This design was run with a modified .lib file in place of the original IHP SG13G2 PDK's. Gate delays, capacitances and power were changed (see the excerpt below), so these are not the results of the original IHP SG13G2. The PDK's .lef, .gds and wire RC files are unchanged.

--- config.mk ---
export PLATFORM = ihp-sg13g2
export DESIGN_NAME = capture_engine
export DESIGN_NICKNAME = d
export VERILOG_FILES = /design/src/rtl/capture_engine.sv
export SDC_FILE = /design/constraint.sdc
export NUM_CORES = 1
export LEC_CHECK = 0
export BUFFER_PORTS_ARGS = -buffer_cell sg13g2_buf_1
export CAP_MARGIN = 10
export CORE_UTILIZATION = 60
export DETAILED_ROUTE_END_ITERATION = 6
export LIB_FILES = /design/modified/sg13g2_stdcell_typ_1p20V_25C.lib
export PLACE_DENSITY = 0.85
export SYNTH_ARGS = -nofsm -noshare
export SYNTH_HDL_FRONTEND = slang
export SYNTH_SLANG_ARGS = --single-unit
--- constraint.sdc ---
create_clock -name clk -period 5.57 [get_ports clk]
set_clock_uncertainty 0.1 [all_clocks]
set_input_delay 0.8355 -clock clk [delete_from_list [all_inputs] [get_ports clk]]
set_output_delay 0.8355 -clock clk [all_outputs]
set_load 0.005 [all_outputs]
--- src/rtl/capture_engine.sv ---
// Trigger-based acquisition engine: streams samples into a circular RAM buffer,
// stops after a programmable pre/post split around a masked level/edge trigger.
module capture_engine #(
  parameter int unsigned DATA_WIDTH = 8,
  parameter int unsigned ADDR_WIDTH = 11,
  parameter int unsigned DEPTH      = 1536
) (
  input  logic                  clk,
  input  logic                  rst,
  input  logic                  grant,
  input  logic [1:0]            trig_mode,
  input  logic [DATA_WIDTH-1:0] trig_mask,
  input  logic [DATA_WIDTH-1:0] trig_value,
  input  logic [ADDR_WIDTH-1:0] pre_count,
  input  logic [DATA_WIDTH-1:0] sample_data,
  input  logic                  sample_valid,
  output logic [ADDR_WIDTH-1:0] wr_addr,
  output logic [DATA_WIDTH-1:0] wr_data,
  output logic                  wr_en,
  output logic                  busy,
  output logic                  triggered,
  output logic                  done,
  output logic [ADDR_WIDTH-1:0] trig_addr,
  output logic [ADDR_WIDTH-1:0] start_addr
);

  localparam logic [ADDR_WIDTH-1:0] DEPTH_M1 = ADDR_WIDTH'(DEPTH - 1);
  localparam logic [ADDR_WIDTH-1:0] ONE      = ADDR_WIDTH'(1);

  typedef enum logic [2:0] {
    S_IDLE,
    S_PRE,
    S_ARMED,
    S_POST,
    S_DONE
  } state_t;

  state_t                  state;
  logic [ADDR_WIDTH-1:0]   ptr;
  logic [ADDR_WIDTH-1:0]   p_reg;
  logic [ADDR_WIDTH-1:0]   cnt;
  logic [1:0]              mode_r;
  logic [DATA_WIDTH-1:0]   mask_r;
  logic [DATA_WIDTH-1:0]   value_r;
  logic                    prev_valid;
  logic                    prev_match;

  logic                    match;
  logic                    hit;
  logic [ADDR_WIDTH-1:0]   ptr_inc;
  logic [ADDR_WIDTH-1:0]   p_clamp;
  logic [ADDR_WIDTH-1:0]   start_calc;
  logic [ADDR_WIDTH-1:0]   post_init;

  // Trigger evaluation and wrap arithmetic for the current sample
  always_comb begin
    match      = ((sample_data ^ value_r) & mask_r) == '0;
    ptr_inc    = (ptr == DEPTH_M1) ? '0 : ptr + ONE;
    p_clamp    = (pre_count > DEPTH_M1) ? DEPTH_M1 : pre_count;
    start_calc = (ptr >= p_reg) ? ptr - p_reg : ptr + (DEPTH_M1 - p_reg) + ONE;
    post_init  = DEPTH_M1 - p_reg;
    hit        = 1'b0;
    unique case (mode_r)
      2'd0:    hit = 1'b1;
      2'd1:    hit = match;
      2'd2:    hit = match && prev_valid && !prev_match;
      default: hit = !match && prev_valid && prev_match;
    endcase
  end

  // Capture FSM with registered write port and status
  always_ff @(posedge clk or posedge rst) begin
    if (rst) begin
      state      <= S_IDLE;
      ptr        <= '0;
      p_reg      <= '0;
      cnt        <= '0;
      mode_r     <= '0;
      mask_r     <= '0;
      value_r    <= '0;
      prev_valid <= 1'b0;
      prev_match <= 1'b0;
      wr_addr    <= '0;
      wr_data    <= '0;
      wr_en      <= 1'b0;
      busy       <= 1'b0;
      triggered  <= 1'b0;
      done       <= 1'b0;
      trig_addr  <= '0;
      start_addr <= '0;
    end else begin
      wr_en <= 1'b0;
      unique case (state)
        S_IDLE: begin
          if (grant) begin
            mode_r     <= trig_mode;
            mask_r     <= trig_mask;
            value_r    <= trig_value;
            p_reg      <= p_clamp;
            cnt        <= p_clamp;
            ptr        <= '0;
            prev_valid <= 1'b0;
            prev_match <= 1'b0;
            triggered  <= 1'b0;
            busy       <= 1'b1;
            state      <= (p_clamp == '0) ? S_ARMED : S_PRE;
          end
        end

        S_PRE, S_ARMED, S_POST: begin
          if (!grant) begin
            // Abort: drop the capture without completing
            state     <= S_IDLE;
            busy      <= 1'b0;
            triggered <= 1'b0;
          end else if (sample_valid) begin
            wr_en   <= 1'b1;
            wr_addr <= ptr;
            wr_data <= sample_data;
            ptr     <= ptr_inc;
            if (state == S_PRE) begin
              cnt <= cnt - ONE;
              if (cnt == ONE) state <= S_ARMED;
            end else if (state == S_ARMED) begin
              prev_match <= match;
              prev_valid <= 1'b1;
              if (hit) begin
                triggered  <= 1'b1;
                trig_addr  <= ptr;
                start_addr <= start_calc;
                cnt        <= post_init;
                state      <= (post_init == '0) ? S_DONE : S_POST;
              end
            end else begin
              cnt <= cnt - ONE;
              if (cnt == ONE) state <= S_DONE;
            end
          end
        end

        S_DONE: begin
          // busy/done flip one cycle after the final write pulse
          busy <= 1'b0;
          if (!grant) begin
            state     <= S_IDLE;
            done      <= 1'b0;
            triggered <= 1'b0;
          end else begin
            done <= 1'b1;
          end
        end

        default: state <= S_IDLE;
      endcase
    end
  end

endmodule

--- ihp-sg13g2_excerpts/config.mk ---
# From ihp-sg13g2/config.mk (excerpt)
# A value set with ?= is a default, which the design's own settings replace.
export DONT_USE_CELLS += \
sg13g2_lgcp_1 \
sg13g2_sighold \
sg13g2_slgcp_1 \
sg13g2_dfrbp_2
export MIN_ROUTING_LAYER    ?= Metal2
export MAX_ROUTING_LAYER    ?= Metal5
--- ihp-sg13g2_excerpts/tech.lef ---
# From ihp-sg13g2/lef/sg13g2_tech.lef (excerpt)
LAYER Metal2
  TYPE ROUTING ;
  DIRECTION VERTICAL ;
  PITCH 0.48 ;
  WIDTH 0.20 ;
END Metal2
LAYER Metal3
  TYPE ROUTING ;
  DIRECTION HORIZONTAL ;
  PITCH 0.42 ;
  WIDTH 0.20 ;
END Metal3
LAYER Metal4
  TYPE ROUTING ;
  DIRECTION VERTICAL ;
  PITCH 0.48 ;
  WIDTH 0.20 ;
END Metal4
LAYER Metal5
  TYPE ROUTING ;
  DIRECTION HORIZONTAL ;
  PITCH 0.42 ;
  WIDTH 0.20 ;
END Metal5
# From ihp-sg13g2/lef/sg13g2_stdcell.lef (excerpt)
SITE CoreSite
  CLASS CORE ;
  SIZE 0.48 BY 3.78 ;
END CoreSite
--- ihp-sg13g2_excerpts/setRC.tcl ---
# From ihp-sg13g2/setRC.tcl (excerpt)
# kohm/um and pF/um, for estimates until the routed wires are extracted.
set_layer_rc -layer Metal2 -resistance 2.53519E-03 -capacitance 1.69121E-04
set_layer_rc -layer Metal3 -resistance 1.54329E-03 -capacitance 1.82832E-04
set_layer_rc -layer Metal4 -resistance 6.31424E-04 -capacitance 1.66454E-04
set_layer_rc -layer Metal5 -resistance 6.84051E-04 -capacitance 8.57431E-05
set_wire_rc -signal -resistance 2.07259E-03 -capacitance 1.73072E-04
set_wire_rc -clock -resistance 2.48603E-03 -capacitance 1.44812E-04
--- ihp-sg13g2_excerpts/modified/cells.lib ---
/* Modified .lib (not the original IHP SG13G2 values) */
/* An excerpt, not the whole library; the values are the modified ones that the flow read. It holds,
   for a selection of cell families, the type with the most instances after synthesis (run 1). Some
   cells of the worst setup path after synthesis (run 1) are included. Some of that path's arcs have
   their delay table, with only the index points near the path's slews and loads. Of an arc's
   conditions, only those that set its delay on the path are kept. Further tables are examples, with
   their first few index points only. Other cells, attributes and tables are omitted. */
/* /design/modified/sg13g2_stdcell_typ_1p20V_25C.lib (modified) */
library (sg13g2_stdcell_typ_1p20V_25C) {
  delay_model : table_lookup;
  capacitive_load_unit (1,pf);
  leakage_power_unit : "1pW";
  time_unit : "1ns";
  voltage_unit : "1V";
  nom_voltage : 1.2;
  power_lut_template (POWER_7x7ds1) {
    variable_1 : input_transition_time;
    variable_2 : total_output_net_capacitance;
  }
  lu_table_template (TIMING_DELAY_7x7ds1) {
    variable_1 : input_net_transition;
    variable_2 : total_output_net_capacitance;
  }
  power_lut_template (passive_POWER_7x1ds1) {
    variable_1 : input_transition_time;
  }
  cell (sg13g2_a21oi_1) {
    area : 9.072;
    cell_leakage_power : 135.083;
    pin (Y) {
      direction : "output";
      function : "!((A1*A2)+B1)";
    }
    pin (A1) {
      direction : "input";
      capacitance : 0.00283308;
    }
    pin (A2) {
      direction : "input";
      capacitance : 0.00286652;
    }
    pin (B1) {
      direction : "input";
      capacitance : 0.00270559;
    }
  }
  cell (sg13g2_a22oi_1) {
    area : 10.8486;
    pin (Y) {
      direction : "output";
      function : "!((A1*A2)+(B1*B2))";
      timing () {
        related_pin : "A2";
        timing_sense : negative_unate;
        timing_type : combinational;
        when : "(A1 * B1)";
        cell_rise (TIMING_DELAY_7x7ds1) {
          index_1 ("0.0186, 0.0966");
          index_2 ("0.001, 0.0234, 0.039");
          values ( \
            "0.0442018, 0.138362, 0.202782", \
            "0.0658348, 0.162685, 0.227503" \
          );
        }
      }
    }
    pin (A1) {
      direction : "input";
      capacitance : 0.00291739;
    }
    pin (A2) {
      direction : "input";
      capacitance : 0.00290995;
    }
    pin (B1) {
      direction : "input";
      capacitance : 0.0028556;
    }
    pin (B2) {
      direction : "input";
      capacitance : 0.00283447;
    }
  }
  cell (sg13g2_and2_1) {
    area : 9.072;
    cell_leakage_power : 269.716;
    pin (X) {
      direction : "output";
      function : "(A*B)";
      timing () {
        related_pin : "A";
        timing_sense : positive_unate;
        timing_type : combinational;
        cell_rise (TIMING_DELAY_7x7ds1) {
          index_1 ("0.0186, 0.0966, 0.174");
          index_2 ("0.001, 0.0234");
          values ( \
            "0.0550269, 0.112118", \
            "0.0817444, 0.139643", \
            "0.0992771, 0.157862" \
          );
        }
      }
    }
    pin (A) {
      direction : "input";
      capacitance : 0.00249171;
    }
    pin (B) {
      direction : "input";
      capacitance : 0.0024854;
    }
  }
  cell (sg13g2_buf_1) {
    area : 7.2576;
    cell_leakage_power : 176.507;
    pin (X) {
      direction : "output";
      function : "A";
    }
    pin (A) {
      direction : "input";
      capacitance : 0.00196915;
    }
  }
  cell (sg13g2_buf_2) {
    area : 9.072;
    pin (X) {
      direction : "output";
      function : "A";
      timing () {
        related_pin : "A";
        timing_sense : positive_unate;
        timing_type : combinational;
        cell_rise (TIMING_DELAY_7x7ds1) {
          index_1 ("0.0186, 0.0966");
          index_2 ("0.001, 0.0468, 0.078");
          values ( \
            "0.0555076, 0.12494, 0.168267", \
            "0.0925733, 0.163076, 0.206356" \
          );
        }
      }
    }
    pin (A) {
      direction : "input";
      capacitance : 0.00227876;
    }
  }
  cell (sg13g2_dfrbpq_1) {
    area : 48.9888;
    cell_leakage_power : 801.51;
    pin (Q) {
      direction : "output";
      function : "IQ";
      timing () {
        related_pin : "CLK";
        timing_sense : non_unate;
        timing_type : rising_edge;
        cell_rise (TIMING_DELAY_7x7ds1) {
          index_1 ("0.0186, 0.0966");
          index_2 ("0.001, 0.0234");
          values ( \
            "0.126613, 0.17946", \
            "0.157045, 0.210359" \
          );
        }
      }
    }
    pin (CLK) {
      direction : "input";
      capacitance : 0.00221574;
      internal_power () {
        rise_power (passive_POWER_7x1ds1) {
          index_1 ("0.0186, 0.0966");
          values ( \
            "0.00762229, 0.00735574" \
          );
        }
      }
    }
    pin (D) {
      direction : "input";
      capacitance : 0.0011357;
    }
    pin (RESET_B) {
      direction : "input";
      capacitance : 0.00406933;
    }
    ff (IQ,IQN) {
      clear : "RESET_B'";
      clocked_on : "CLK";
      next_state : "D";
    }
  }
  cell (sg13g2_inv_1) {
    area : 5.4432;
    cell_leakage_power : 79.384;
    pin (Y) {
      direction : "output";
      function : "!(A)";
      timing () {
        related_pin : "A";
        timing_sense : negative_unate;
        timing_type : combinational;
        cell_rise (TIMING_DELAY_7x7ds1) {
          index_1 ("0.0186, 0.0966, 0.174");
          index_2 ("0.001, 0.0234");
          values ( \
            "0.0230325, 0.0950845", \
            "0.0446134, 0.142664", \
            "0.0553944, 0.180354" \
          );
        }
      }
    }
    pin (A) {
      direction : "input";
      capacitance : 0.00298215;
    }
  }
  cell (sg13g2_mux2_1) {
    area : 18.144;
    cell_leakage_power : 436.02;
    pin (X) {
      direction : "output";
      function : "(!S*A0)+(S*A1)";
      timing () {
        related_pin : "S";
        timing_sense : negative_unate;
        timing_type : combinational;
        when : "(A0 * !A1)";
        cell_fall (TIMING_DELAY_7x7ds1) {
          index_1 ("0.0186, 0.0966");
          index_2 ("0.001, 0.0234");
          values ( \
            "0.146923, 0.216965", \
            "0.182312, 0.252277" \
          );
        }
      }
      internal_power () {
        related_pin : "S";
        rise_power (POWER_7x7ds1) {
          index_1 ("0.0186, 0.0966");
          index_2 ("0.001, 0.0234, 0.039");
          values ( \
            "0.00499222, 0.00520155, 0.00521668", \
            "0.00494199, 0.0051407, 0.00517282" \
          );
        }
      }
    }
    pin (A0) {
      direction : "input";
      capacitance : 0.00316983;
    }
    pin (A1) {
      direction : "input";
      capacitance : 0.00328846;
    }
    pin (S) {
      direction : "input";
      capacitance : 0.00575735;
    }
  }
  cell (sg13g2_nand2_1) {
    area : 7.2576;
    cell_leakage_power : 206.364;
    pin (Y) {
      direction : "output";
      function : "!(A*B)";
      internal_power () {
        related_pin : "B";
        rise_power (POWER_7x7ds1) {
          index_1 ("0.0186, 0.0966, 0.174");
          index_2 ("0.001, 0.0234, 0.039");
          values ( \
            "0.00130434, 0.001403, 0.00138649", \
            "0.00120234, 0.00131197, 0.00131545", \
            "0.00128013, 0.00127074, 0.00129555" \
          );
        }
      }
    }
    pin (A) {
      direction : "input";
      capacitance : 0.00230874;
    }
    pin (B) {
      direction : "input";
      capacitance : 0.0023825;
    }
  }
  cell (sg13g2_nand4_1) {
    area : 10.8864;
    pin (Y) {
      direction : "output";
      function : "!(A*B*C*D)";
      timing () {
        related_pin : "D";
        timing_sense : negative_unate;
        timing_type : combinational;
        cell_fall (TIMING_DELAY_7x7ds1) {
          index_1 ("0.0186, 0.0966");
          index_2 ("0.001, 0.0234");
          values ( \
            "0.0754902, 0.23741", \
            "0.0990025, 0.263886" \
          );
        }
      }
    }
    pin (A) {
      direction : "input";
      capacitance : 0.00229682;
    }
    pin (B) {
      direction : "input";
      capacitance : 0.00240827;
    }
    pin (C) {
      direction : "input";
      capacitance : 0.00242326;
    }
    pin (D) {
      direction : "input";
      capacitance : 0.00239947;
    }
  }
  cell (sg13g2_nor2_1) {
    area : 7.2576;
    cell_leakage_power : 149.262;
    pin (Y) {
      direction : "output";
      function : "!(A+B)";
    }
    pin (A) {
      direction : "input";
      capacitance : 0.00273661;
    }
    pin (B) {
      direction : "input";
      capacitance : 0.00262715;
    }
  }
  cell (sg13g2_nor3_2) {
    area : 16.3296;
    pin (Y) {
      direction : "output";
      function : "!(A+B+C)";
      timing () {
        related_pin : "A";
        timing_sense : negative_unate;
        timing_type : combinational;
        cell_rise (TIMING_DELAY_7x7ds1) {
          index_1 ("0.0186, 0.0966, 0.174");
          index_2 ("0.001, 0.0468");
          values ( \
            "0.0698204, 0.274513", \
            "0.0948904, 0.301871", \
            "0.109775, 0.323608" \
          );
        }
      }
    }
    pin (A) {
      direction : "input";
      capacitance : 0.00518372;
    }
    pin (B) {
      direction : "input";
      capacitance : 0.00517662;
    }
    pin (C) {
      direction : "input";
      capacitance : 0.00501466;
    }
  }
  cell (sg13g2_o21ai_1) {
    area : 9.072;
    cell_leakage_power : 157.034;
    pin (Y) {
      direction : "output";
      function : "!((A1+A2)*B1)";
      timing () {
        related_pin : "A2";
        timing_sense : negative_unate;
        timing_type : combinational;
        cell_rise (TIMING_DELAY_7x7ds1) {
          index_1 ("0.0186, 0.0966");
          index_2 ("0.001, 0.0234");
          values ( \
            "0.0719351, 0.266128", \
            "0.108114, 0.30995" \
          );
        }
      }
    }
    pin (A1) {
      direction : "input";
      capacitance : 0.00296696;
    }
    pin (A2) {
      direction : "input";
      capacitance : 0.00293973;
    }
    pin (B1) {
      direction : "input";
      capacitance : 0.00282447;
    }
  }
  cell (sg13g2_or2_1) {
    area : 9.072;
    cell_leakage_power : 210.258;
    pin (X) {
      direction : "output";
      function : "(A+B)";
      timing () {
        related_pin : "A";
        timing_sense : positive_unate;
        timing_type : combinational;
        cell_rise (TIMING_DELAY_7x7ds1) {
          index_1 ("0.0186, 0.0966, 0.174");
          index_2 ("0.001, 0.0234");
          values ( \
            "0.0501664, 0.108883", \
            "0.0832421, 0.142425", \
            "0.104572, 0.164529" \
          );
        }
      }
    }
    pin (A) {
      direction : "input";
      capacitance : 0.00244406;
    }
    pin (B) {
      direction : "input";
      capacitance : 0.00227415;
    }
  }
  cell (sg13g2_xor2_1) {
    area : 14.5152;
    cell_leakage_power : 321.582;
    pin (X) {
      direction : "output";
      function : "(A^B)";
      timing () {
        related_pin : "A";
        timing_sense : positive_unate;
        timing_type : combinational;
        when : "!B";
        cell_fall (TIMING_DELAY_7x7ds1) {
          index_1 ("0.0186, 0.0966");
          index_2 ("0.001, 0.0234");
          values ( \
            "0.107818, 0.183504", \
            "0.143396, 0.220329" \
          );
        }
      }
    }
    pin (A) {
      direction : "input";
      capacitance : 0.0052282;
    }
    pin (B) {
      direction : "input";
      capacitance : 0.00467341;
    }
  }
}
Results with the modified .lib:
; Word level (Yosys, flattened, before mapping)
; Index checks and enable logic that the tools add are counted.
[totals]
out_inout_bits = 45
inputBits = 41
word_cells = 125
ff_bits = 101
[op_classes]
n_addsub = 6
n_bitwise = 3
order_cmp = 2
eq_ne = 23
n_reduce_logical = 23
mux = 51
[op_table]
columns = cell, n
row1 = $mux W11, 12
row2 = $pmux W11 S2, 2
row3 = $mux W3, 10
row4 = $add A11 B1 Y11 const B, 2
row5 = $logic_not A11 Y1, 2
row6 = $mux W1, 20
row7 = $reduce_and A6 Y1, 3
row8 = $ne A2 B2 Y1 const B, 7
row9 = $ne A3 B3 Y1 const B, 4
row10 = $ne A4 B4 Y1 const B, 3
row11 = $add A11 B11 Y11, 1
row12 = $eq A11 B1 Y1 const B, 1
row13 = $eq A11 B11 Y1 const B, 1
row14 = $ge A11 B11 Y1, 1
row15 = $gt A11 B11 Y1 const B, 1
row16 = $sub A11 B1 Y11 const B, 1
row17 = $sub A11 B11 Y11, 1
row18 = $sub A11 B11 Y11 const A, 1
row19 = $pmux W1 S3, 3
row20 = $pmux W3 S3, 1
row21 = $and A8 B8 Y8, 1
row22 = $logic_not A8 Y1, 1
row23 = $xor A8 B8 Y8, 1
row24 = $reduce_and A7 Y1, 1
row25 = other kinds (20), 27

; Logic depth before layout (Yosys ltp)
; Gate-level depths: netlist (run 1).
[logic_depth]
depth_word = 13
mapped_depth = 12
depth_no_buf = 9

; Worst setup path after synthesis (run 1)
; Ideal clock, no wire load.
[synth_path]
path_kind = input port to flip-flop
startpoint = input port sample_data[6]
endpoint = register cnt[1]
setup_time_ps = 99
path_slack_ps = 3463
required_time_ps = 5371
n_path_buf = 2
cell_stages = 10
t_arrival_ps = 1908
cell_sequence = xor2_1 a22oi_1 nand4_1 nor2b_1 nor3_2 a21oi_1 o21ai_1 buf_2 buf_8 mux2_1
[synth_via]
elab_chain_cells = 9
word_cells_on_any_way = 11
classes_between = eq/ne: 1 / mux: 1 / bitwise: 2 / reduce/logical: 7
[synth_rtl]
columns = element, line
row1 = "start, declared", 15  ; input logic [DATA_WIDTH-1:0] sample_data,
row2 = $xor A8 B8 Y8 (*), 57  ; match = ((sample_data ^ value_r) & mask_r) == '0;
row3 = $and A8 B8 Y8 (*), 57
row4 = $logic_not A8 Y1 (*), 57
row5 = $logic_not A1 Y1, 67  ; default: hit = !match && prev_valid && prev_match;
row6 = $logic_and A1 B1 Y1 (2 in a row), 67
row7 = $pmux W1 S3 (*), 63  ; unique case (mode_r)
row8 = $ne A4 B4 Y1 (no line) (*), n/a
row9 = $reduce_and A5 Y1 (no line) (*), n/a
row10 = "end signal, assigned", 100  ; cnt <= p_clamp;
row11 = "end signal, assigned", 122  ; cnt <= cnt - ONE;
row12 = "end signal, assigned", 131  ; cnt <= post_init;
row13 = "end, declared", 41  ; logic [ADDR_WIDTH-1:0] cnt;
; Every way passes the cells marked *; elsewhere a longest branch is shown, timed or not.
; A chain may end at the register's enable or synchronous reset.

; Worst setup path in the final report (run 1)
[layout_path]
startpoint = input port sample_data[6]
endpoint = register cnt[6]
; Same word-level chain as after synthesis.

; Use of the excerpt's cells after synthesis (run 1)
[synth_cells_by_type]
columns = lib_cell, n, area_um2
row1 = dfrbpq_1, 101, 4947.9
row2 = nand2_1, 65, 471.7
row3 = mux2_1, 54, 979.8
row4 = o21ai_1, 51, 462.7
row5 = nor2_1, 38, 275.8
row6 = a21oi_1, 34, 308.4
row7 = buf_1, 23, 166.9
row8 = inv_1, 20, 108.9
row9 = xor2_1, 19, 275.8
row10 = nand4_1, 9, 98.0
row11 = a22oi_1, 8, 86.8
row12 = buf_2, 6, 54.4
row13 = and2_1, 5, 45.4
row14 = or2_1, 5, 45.4
row15 = nor3_2, 1, 16.3
row16 = other types (20), 128, 1730.9
row17 = total, 567, 10075.1

; Cell delays on the worst setup path before layout (run 1)
; Ideal clock, no wire load.
[synth_launch]
path_kind = input port to flip-flop
input_arrival_ns = 0.8355
[synth_arcs]
columns = lib_cell, pins, edge_in_out, input_slew_ns, fanout, load_cap_pF, arc_delay_ns, t_out_ns
row1 = xor2_1, A -> X, fall -> fall, 0.0000, 1, 0.0029, 0.1056, 0.9411
row2 = a22oi_1, A2 -> Y, fall -> rise, 0.0506, 1, 0.0025, 0.0594, 1.0006
row3 = nand4_1, D -> Y, rise -> fall, 0.0472, 4, 0.0102, 0.1510, 1.1515
row4 = nor2b_1, B_N -> Y, fall -> fall, 0.1356, 1, 0.0052, 0.1133, 1.2648
row5 = nor3_2, A -> Y, fall -> rise, 0.0335, 3, 0.0082, 0.1066, 1.3715
row6 = a21oi_1, A2 -> Y, rise -> fall, 0.0895, 1, 0.0028, 0.0562, 1.4276
row7 = o21ai_1, A2 -> Y, fall -> rise, 0.0332, 1, 0.0023, 0.0902, 1.5178
row8 = buf_2, A -> X, rise -> rise, 0.0764, 7, 0.0363, 0.1371, 1.6549
row9 = buf_8, A -> X, rise -> rise, 0.0837, 10, 0.0339, 0.0994, 1.7544
row10 = mux2_1, S -> X, rise -> fall, 0.0327, 1, 0.0011, 0.1538, 1.9081
[synth_path_end]
t_arrival_ns = 1.9081
required_time_ns = 5.3709
path_slack_ns = 3.4627

Results with the modified .lib:
==> impl_metrics.json, run 1 <==
{
  "floorplan.core_area_sq_um": 16100,
  "end_kind": "flop",
  "cts_resized": 0,
  "synthesis.yosys.warnings": 1,
  "vdd_ir_drop_max_v": 0.00271,
  "drt-metal2-wl_um": 9080,
  "postRouteAntennaNets": 0,
  "finalMaxSlewViolations": 0,
  "placed_cell_area_sq_um": 10300,
  "tapCellCount": 0,
  "cp_data_required_time_ns": 5.69,
  "antenna_found_initial": 0,
  "timing.final.setup_violations": 0,
  "buffers_from_clock_root_to_sink_at_most": 2,
  "synth_seq_cells": 101,
  "r2r_setup_slack_ns": 3.67,
  "cp_max_fo": 7,
  "drtIter0Drc": 342,
  "floorplan.die_area_sq_um": 27100,
  "wl_metal4_um": 803,
  "cts_clk_pin_slew_worst_paths_ns": 0.03,
  "detailedPlacementHpwl_um": 13800,
  "cp_data_arrival_time_ns": 2.47,
  "synth_area_sq_um": 10100,
  "post-cts-setup-buffer-count": 0,
  "r2r-end": "cnt[6]",
  "initial_util": 0.626,
  "timing_worst_slew_pin_value_ns": 0.395,
  "postCtsHoldBufs": 0,
  "post-layout-total-power_w": 0.00202,
  "drt_pass1_iterations": 4,
  "final_layout_size_suffix_gt1_frac": 0.0576,
  "hold_violations": 0,
  "cts-htree-levels": 4,
  "drt-vias-per-instance": 6.39,
  "total_non_filler_cell_area_in_the_finished_layout_sq_um": 10800,
  "worstReg2RegStart": "value_r[6]",
  "port_buffers": 85,
  "final.period_utilization": 0.423,
  "number_of_placement_rows": 33,
  "num_vias": 4325,
  "cts_root_buf": "sg13g2_buf_4",
  "wl_metal3_um": 7290,
  "post-place-cells": 649,
  "minimum_clock_period_after_layout_ns": 2.35,
  "clock_latency_ns": 0.31,
  "clock-sinks": 101,
  "insertedDiodeCount": 0,
  "mostFrequentLayoutCell": "sg13g2_buf_1",
  "inserted_clock_buffers": 17,
  "top_layer": "Metal5",
  "grt_pass1_wl_um": 27800,
  "run_status": "finished, violations left",
  "whs_endpoint": "start_addr[9]",
  "grt_use_total": 0.0885,
  "timing.hold.worst.class": "flop to flop",
  "place_congestion": 0.514,
  "netlist_instances": 567,
  "instances_no_fill": 677,
  "die-height_um": 165,
  "grt_max_degree": 17,
  "drc": 0,
  "postSynthNetCount": 608,
  "power_density_nw_per_um2": 187,
  "violations": "max-fanout violations",
  "power.leakage_nw": 706,
  "fanout_violations": 1,
  "rsz_0062_raised_after_global_routing": "no",
  "avgRoutedWirePerCell_um": 25.4,
  "worst-r2r-cell-count": 9,
  "die_w_um": 165,
  "synth_seq_area_share": 0.491,
  "area_delta_synth_final_pct": 7.19,
  "worstSetupPathType": "input port to flop",
  "timing.max_slew.rel_slack": 0.842,
  "mean_area_per_synthesized_cell_sq_um": 17.8,
  "tritoncts": "built",
  "min_from": "start_addr[9]",
  "min_delay_path_depth": 2,
  "maxCapViolCount": 0,
  "most_frequent_cells_in_the_layout": "sg13g2_buf_1, sg13g2_dfrbpq_1, sg13g2_nand2_1",
  "first_global_vias": 4377,
  "grt_remaining_overflow": 0,
  "synth.distinct_cells": 35,
  "drt-total-wl_um": 17200,
  "start_kind": "input port",
  "total_negative_setup_slacks_ns": 0,
  "timing.fmax_ghz": 0.425,
  "pin_count": 86,
  "fin_nets": 709
}
-- layer usage --
| metal | GRT usage | up-vias |
|---|---|---|
| Metal1 | - | 2225 |
| Metal2 | 0.231 | 1958 |
| Metal3 | 0.131 | 139 |
| Metal4 | 0.00220 | 3 |
| Metal5 | 0 | - |
-- worst max-delay path, cell delays in order --
cell,delay [ns]
sg13g2_buf_1,0.07
sg13g2_xor2_1,0.14
sg13g2_a22oi_1,0.09
sg13g2_nand4_1,0.20
sg13g2_nor2b_1,0.13
sg13g2_nor3_2,0.13
sg13g2_a21oi_1,0.06
sg13g2_o21ai_1,0.34
sg13g2_buf_1,0.26
sg13g2_mux2_1,0.21
-- how the worst max path moves through the flow --
stage                               from      to  slack (ns)
final                     sample_data[6]  cnt[6]        3.22
after global routing      sample_data[5]  cnt[6]        3.15
after CTS                 sample_data[6]  cnt[6]        3.25
after detailed placement  sample_data[6]  cnt[6]        2.93
after global placement    sample_data[6]  cnt[5]        2.99
after floorplan                      rst    busy        2.95
-- per-stage QoR --
stage / hold WS [ns] / utilization / setup WS (ns)
after floorplan: 0.120 / - / 2.95
after CTS: 0.133 / 0.670 / 3.25
after global placement: 0.127 / 0.640 / 2.99
final: 0.130 / 0.670 / 3.22
after detailed placement: 0.125 / 0.640 / 2.93
after global routing: 0.158 / 0.670 / 3.15
-- report_power, final --
part	internal (W)	switching, W	total, W
clock	0.000238	0.000150	0.000388
combinational	0.000237	0.000353	0.000590
sequential	0.000909	0.000129	0.00104
-- Yosys cell counts --
| master | instances | area share |
|---|---|---|
| sg13g2_nand2_1 | 65 | 0.047 |
| sg13g2_nor2_1 | 38 | 0.027 |
| sg13g2_inv_2 | 1 | 0.00072 |
| sg13g2_buf_1 | 23 | 0.017 |
| sg13g2_a22oi_1 | 8 | 0.0086 |
| sg13g2_nor3_1 | 17 | 0.015 |
| sg13g2_buf_2 | 6 | 0.0054 |
| sg13g2_nor3_2 | 1 | 0.0016 |
| sg13g2_mux2_1 | 54 | 0.097 |
| sg13g2_nor4_1 | 6 | 0.0065 |
| sg13g2_buf_8 | 17 | 0.040 |
| sg13g2_nand2b_1 | 13 | 0.012 |
| sg13g2_a21oi_1 | 34 | 0.031 |
| sg13g2_and2_1 | 5 | 0.0045 |
| sg13g2_nand2b_2 | 2 | 0.0029 |
| sg13g2_nand3_1 | 13 | 0.012 |
| sg13g2_or2_2 | 1 | 0.0011 |
| sg13g2_or3_1 | 1 | 0.0013 |
| sg13g2_a221oi_1 | 8 | 0.012 |
| sg13g2_buf_16 | 1 | 0.0045 |
| sg13g2_nand4_1 | 9 | 0.0097 |
| sg13g2_nand3b_1 | 4 | 0.0050 |
| sg13g2_o21ai_1 | 51 | 0.046 |
| sg13g2_and3_1 | 1 | 0.0013 |
| sg13g2_inv_1 | 20 | 0.011 |
| sg13g2_a21o_1 | 6 | 0.0076 |
| sg13g2_nor4_2 | 1 | 0.0022 |
| sg13g2_mux2_2 | 4 | 0.0079 |
| sg13g2_xnor2_1 | 16 | 0.023 |
| sg13g2_xor2_1 | 19 | 0.027 |
| sg13g2_and4_2 | 1 | 0.0016 |
| sg13g2_nor2b_1 | 10 | 0.0090 |
| sg13g2_buf_4 | 5 | 0.0072 |
| sg13g2_or2_1 | 5 | 0.0045 |
| sg13g2_dfrbpq_1 | 101 | 0.49 |
-- cells by family after synthesis --
| family | synth area share |
|---|---|
| XOR/XNOR | 0.0504 |
| buffers and inverters | 0.0850 |
| AND/OR/NAND/NOR | 0.164 |
| flip-flops | 0.491 |
| multiplexers | 0.105 |
| AO/OA/AOI/OAI | 0.104 |
-- cell type report --
type,instances,area [sq um]
inverter,21,116
clock buffer,28,492
sequential,101,4950
timing repair buffer,134,973
multi-input combinational,393,4270
fill,753,5310
Note: power is estimated with default switching activity, not from simulation.
==> inputs of run 2 (changes only) <==
Settings changed: CORE_UTILIZATION 60 to 52, PLACE_DENSITY 0.85 to 0.78.
Clock period 5.57 ns to 2.1 ns, I/O delays scaled along.
Results with the modified .lib:
==> run 2 against run 1 <==
Net effect: the flow still finishes with violations (max-fanout violations); register-to-register slack got worse by 3.4 ns; sequential cell count did not move; combinational power rose to 2.7 times the previous value; power rose to 3.0 times the previous value; worst setup slack got worse by 2.9 ns; via count rose by 2.2%; non-clock buffer count rose by 7; sequential power rose to 2.7 times the previous value; die area rose by 12%; first-iteration DRC count fell by 29%; critical path type is now flop to flop; largest cell class unchanged; highest routed layer unchanged.
==> impl_metrics.json, run 2 (synthesis results as in run 1) <==
{
  "run_status": "finished, violations left",
  "violations": "max-fanout violations",
  "drt-total-wl_um": 18500,
  "floorplan.core_area_sq_um": 18900,
  "net-switching-power_w": 0.00181,
  "insertedDiodeCount": 0,
  "cp_max_fo": 8,
  "clock_latency_ns": 0.27,
  "mostFrequentLayoutCell": "sg13g2_buf_1",
  "cp_data_required_time_ns": 2.16,
  "end_kind": "flop",
  "max_stage_delay_ns": 0.23,
  "wl_metal4_um": 796,
  "minimum_clock_period_after_layout_ns": 1.80,
  "power.combinational.fraction": 0.266,
  "num_vias": 4421,
  "vdd_ir_drop_max_v": 0.00875,
  "grt_max_degree": 17,
  "floorplan.die_area_sq_um": 30300,
  "tapCellCount": 0,
  "most_frequent_cells_in_the_layout": "sg13g2_buf_1, sg13g2_dfrbpq_1, sg13g2_nand2_1",
  "postCtsHoldBufs": 0,
  "grt_pass1_wl_um": 29500,
  "inserted_clock_buffers": 17,
  "cp.buffers_inverters": 2,
  "drt-metal2-wl_um": 9980,
  "timing_worst_slew_pin_value_ns": 0.563,
  "pin_count": 86,
  "worstPathCellList": "xor2_1 > a22oi_1 > nand4_1 > nor2b_1 > nor3_2 > or2_1 > buf_1 > buf_1 > nand2_1 > o21ai_1",
  "port_buffers": 85,
  "fin_hold_ws_ns": 0.129,
  "grt_remaining_overflow": 0,
  "drc": 0,
  "crit_path_frequent_cell": "sg13g2_buf_1",
  "place_congestion": 0.497,
  "fin_nets": 716,
  "cpLargestDelayFamily": "simple AND/OR/NAND/NOR gates",
  "fanout_violations": 1,
  "post-layout-total-power_w": 0.00603,
  "hold_violations": 0,
  "timing.max_slew.rel_slack": 0.775,
  "power_density_nw_per_um2": 537,
  "clock-sinks": 101,
  "finalMaxSlewViolations": 0,
  "postRouteAntennaNets": 0,
  "grt_use_total": 0.0838,
  "drt-vias-per-instance": 6.46,
  "instances_no_fill": 684,
  "total_negative_setup_slacks_ns": 0,
  "worst_path_max_delay_cell": "sg13g2_nand4_1",
  "final.period_utilization": 0.858,
  "die_w_um": 174,
  "power.leakage_nw": 991,
  "final_layout_size_suffix_gt1_frac": 0.0614,
  "cts_resized": 0,
  "wl_metal3_um": 7660,
  "first_global_vias": 4405,
  "timing.final.setup_violations": 0,
  "start_kind": "flop",
  "maxCapViolCount": 0,
  "netSwitchingFraction": 0.301,
  "timing.hold.worst.class": "input port to flop",
  "worstSetupPathType": "flop to flop",
  "timing.fmax_ghz": 0.555,
  "cts_clk_pin_slew_worst_paths_ns": 0.03,
  "buffers_from_clock_root_to_sink_at_most": 2,
  "drtIter0Drc": 244,
  "post-cts-setup-buffer-count": 0,
  "initial_util": 0.534,
  "cellInternalPower_w": 0.00421,
  "post-place-cells": 656,
  "drt_pass1_iterations": 7,
  "avgRoutedWirePerCell_um": 27.0,
  "die-height_um": 174,
  "cts_root_buf": "sg13g2_buf_8",
  "rsz_0062_raised_after_global_routing": "no",
  "filler_cell_count": 940,
  "antenna_found_initial": 0,
  "sequentialPowerShare": 0.458,
  "tritoncts": "built",
  "cp_data_arrival_time_ns": 1.86,
  "pwr-share-clk": 0.276,
  "area_delta_synth_final_pct": 11.3,
  "detailedPlacementHpwl_um": 14300,
  "number_of_placement_rows": 36,
  "cts-htree-levels": 4
}
run 2: changes by cell type in the layout (fill, tap and decap cells not counted), sizes merged:
cell,previous run,this run
buf,162,169
run 2: area by class of cell:
class	instances	area, sq um	share of cell area
multi-input combinational	393	4270	0.381
timing repair buffer	141	1030	0.0917
sequential	101	4950	0.441
clock buffer	28	849	0.0757
inverter	21	116	0.0104
run 2: metrics by stage:
step	utilization	setup WS (ns)	cell area (sq um)
floorplan	-	0.00524	10100
global placement	0.549	0.222	10400
detailed placement	0.549	0.163	10400
CTS	0.594	0.311	11200
global route	0.594	0.158	11200
finish	0.594	0.298	11200
run 2: per-layer routing:
layer	up-vias	part of all wire	track usage
Metal1	2239	-	-
Metal2	2029	0.54	0.225
Metal3	148	0.41	0.122
Metal4	5	0.043	0.00134
Metal5	-	0.0032	0
run 2: worst paths after layout:
check                      depth (start not counted)           from  slack (ns)            end
max in group asynchronous                          5            rst        1.05         cnt[1]
min                                                2   trig_mask[2]        0.13      mask_r[2]
min reg2reg                                        2  start_addr[9]        0.13  start_addr[9]
max                                               10     value_r[1]        0.30   trig_addr[7]
min in group asynchronous                          3            rst        0.38     wr_addr[4]
max reg2reg                                       10     value_r[1]        0.30   trig_addr[7]
run 2: power groups by stage:
stage                     Sequential [W]  Clock (W)  Combinational (W)
after floorplan                  0.00261          0            0.00141
after global placement           0.00275          0            0.00152
after detailed placement         0.00277          0            0.00157
after CTS                        0.00276    0.00168            0.00161
after global routing             0.00282    0.00176            0.00183
final                            0.00276    0.00166            0.00160
==> inputs of run 3 (changes only) <==
Clock period 2.1 ns to 1.6 ns, I/O delays scaled along.
Results with the modified .lib:
==> run 3 against run 2 <==
Net effect: the flow still finishes with violations (max-fanout violations); first-iteration DRC count up 33%; power up 36%; non-clock buffer count up 40; global-route usage up 0.38 points; largest cell class unchanged; largest power group unchanged; highest routed layer is now Metal4.
==> impl_metrics.json, run 3 (synthesis results as in run 1) <==
{
  "tritoncts": "built",
  "first_global_vias": 4542,
  "buffers_from_clock_root_to_sink_at_most": 2,
  "postRouteAntennaNets": 0,
  "rsz_0062_raised_after_global_routing": "yes",
  "place_congestion": 0.490,
  "min_delay_path_depth": 2,
  "post-layout-total-power_w": 0.00820,
  "globalRoute.busiestLayer": "Metal2",
  "grt_remaining_overflow": 0,
  "finalMaxSlewViolations": 0,
  "worstSetupPathType": "flop to flop",
  "total_non_filler_cell_area_in_the_finished_layout_sq_um": 11700,
  "cts_root_buf": "sg13g2_buf_8",
  "timing.max_slew.rel_slack": 0.825,
  "vdd_ir_drop_max_v": 0.0141,
  "final.period_utilization": 0.979,
  "timing.final.setup_violations": 0,
  "post-place-cells": 687,
  "floorplan.die_area_sq_um": 30300,
  "cp_data_required_time_ns": 1.67,
  "die-height_um": 174,
  "pwr-share-clk": 0.267,
  "netSwitchingFraction": 0.300,
  "initial_util": 0.534,
  "final_critical_path_setup_slack_ns": 0.0339,
  "metal2_usage": 0.240,
  "detailedPlacementHpwl_um": 15000,
  "num_vias": 4627,
  "final_layout_size_suffix_gt1_frac": 0.0953,
  "grt.metal4_usage": 0,
  "cts_clk_pin_slew_worst_paths_ns": 0.03,
  "timing_worst_slew_pin_value_ns": 0.440,
  "grt_pass1_wl_um": 30600,
  "clock_latency_ns": 0.27,
  "drt-vias-per-instance": 6.39,
  "run_status": "finished, violations left",
  "power.combinational.fraction": 0.292,
  "placed_cell_area_sq_um": 10600,
  "clock-sinks": 101,
  "mostFrequentLayoutCell": "sg13g2_buf_1",
  "cp.buffers_inverters": 2,
  "number_of_placement_rows": 36,
  "fin_nets": 756,
  "inserted_clock_buffers": 17,
  "die_w_um": 174,
  "timing.hold.worst.class": "input port to flop",
  "drtIter0Drc": 324,
  "maxCapViolCount": 0,
  "sequentialPowerShare": 0.441,
  "cellInternalPower_w": 0.00573,
  "max_stage_delay_ns": 0.17,
  "grt_max_degree": 17,
  "floorplan.core_area_sq_um": 18900,
  "pin_count": 86,
  "minimum_clock_period_after_layout_ns": 1.57,
  "insertedDiodeCount": 0,
  "grt_use_metal3": 0.124,
  "start_kind": "flop",
  "drt_pass1_iterations": 4,
  "cp_max_fo": 7,
  "power_density_nw_per_um2": 702,
  "fanout_violations": 1,
  "cp_data_arrival_time_ns": 1.64,
  "drc": 0,
  "most_frequent_cells_in_the_layout": "sg13g2_buf_1, sg13g2_dfrbpq_1, sg13g2_nand2_1",
  "instances_no_fill": 724,
  "filler_cell_count": 920,
  "area_delta_synth_final_pct": 16.0,
  "worstPathCellList": "xor2_1 > a22oi_1 > nand4_1 > nor2b_2 > nor3_2 > a21oi_1 > o21ai_1 > buf_4 > buf_1 > mux2_1",
  "worst_path_max_delay_cell": "sg13g2_nand4_1",
  "timing.fmax_ghz": 0.639,
  "worst-r2r-cell-count": 10,
  "antenna_found_initial": 0,
  "postCtsHoldBufs": 0,
  "cpLargestDelayFamily": "simple AND/OR/NAND/NOR gates",
  "cts-htree-levels": 4,
  "net-switching-power_w": 0.00246,
  "tapCellCount": 0,
  "preCtsSetupSlack_ns": -0.131,
  "violations": "max-fanout violations",
  "avgRoutedWirePerCell_um": 27.1,
  "critical_path_depth": 10,
  "grt_use_total": 0.0876,
  "drt-total-wl_um": 19600,
  "power.leakage_nw": 949,
  "end_kind": "flop",
  "hold_violations": 0,
  "port_buffers": 85
}
-- run 3: per-stage QoR --
| step | hold WS, ns | utilization | setup TNS (ns) |
|---|---|---|---|
| final | 0.0562 | 0.619 | 0 |
| after global routing | 0.0294 | 0.619 | -0.947 |
| after CTS | 0.0369 | 0.608 | 0 |
| after detailed placement | 0.132 | 0.562 | -1.68 |
| after global placement | 0.127 | 0.562 | -0.869 |
| after floorplan | 0.120 | - | 0 |
-- run 3: power by group through the flow --
stage               Combinational [W]  Clock [W]  Sequential, W
floorplan                     0.00185          0        0.00342
global placement              0.00208          0        0.00359
detailed placement            0.00218          0        0.00362
CTS                           0.00221    0.00222        0.00361
global route                  0.00268    0.00231        0.00370
finish                        0.00239    0.00219        0.00362
-- run 3: routing by layer --
metal   up-vias  routed length, um  part of all wire
Metal1     2321                  -                 -
Metal2     2130              10800              0.55
Metal3      176               7890              0.40
Metal4        0                904             0.046
Metal5        -                  0                 0
-- run 3: final timing paths --
kind	startpoint	end	slack, ns
max reg2reg	value_r[3]	cnt[4]	0.03
min in group asynchronous	rst	prev_match	0.19
max in group asynchronous	rst	trig_addr[6]	0.82
max	value_r[3]	cnt[4]	0.03
min reg2reg	triggered	triggered	0.14
min	trig_value[2]	value_r[2]	0.06
-- run 3: cell type report --
| class | count | area [sq um] | share of cell area |
|---|---|---|---|
| flip-flops and latches | 101 | 4960 | 0.424 |
| clock buffers | 28 | 849 | 0.0727 |
| inverters | 21 | 118 | 0.0101 |
| multi-input cells | 393 | 4290 | 0.367 |
| repair buffers | 181 | 1470 | 0.126 |
-- run 3: repair_timing --
| action | 4_1_cts | 5_1_grt |
|---|---|---|
| pin swaps | 1 | 8 |
| gates resized for setup | 0 | 28 |
| setup endpoints to repair | 1 | 26 |
| setup buffers | 3 | 6 |
| gates cloned | 0 | 0 |
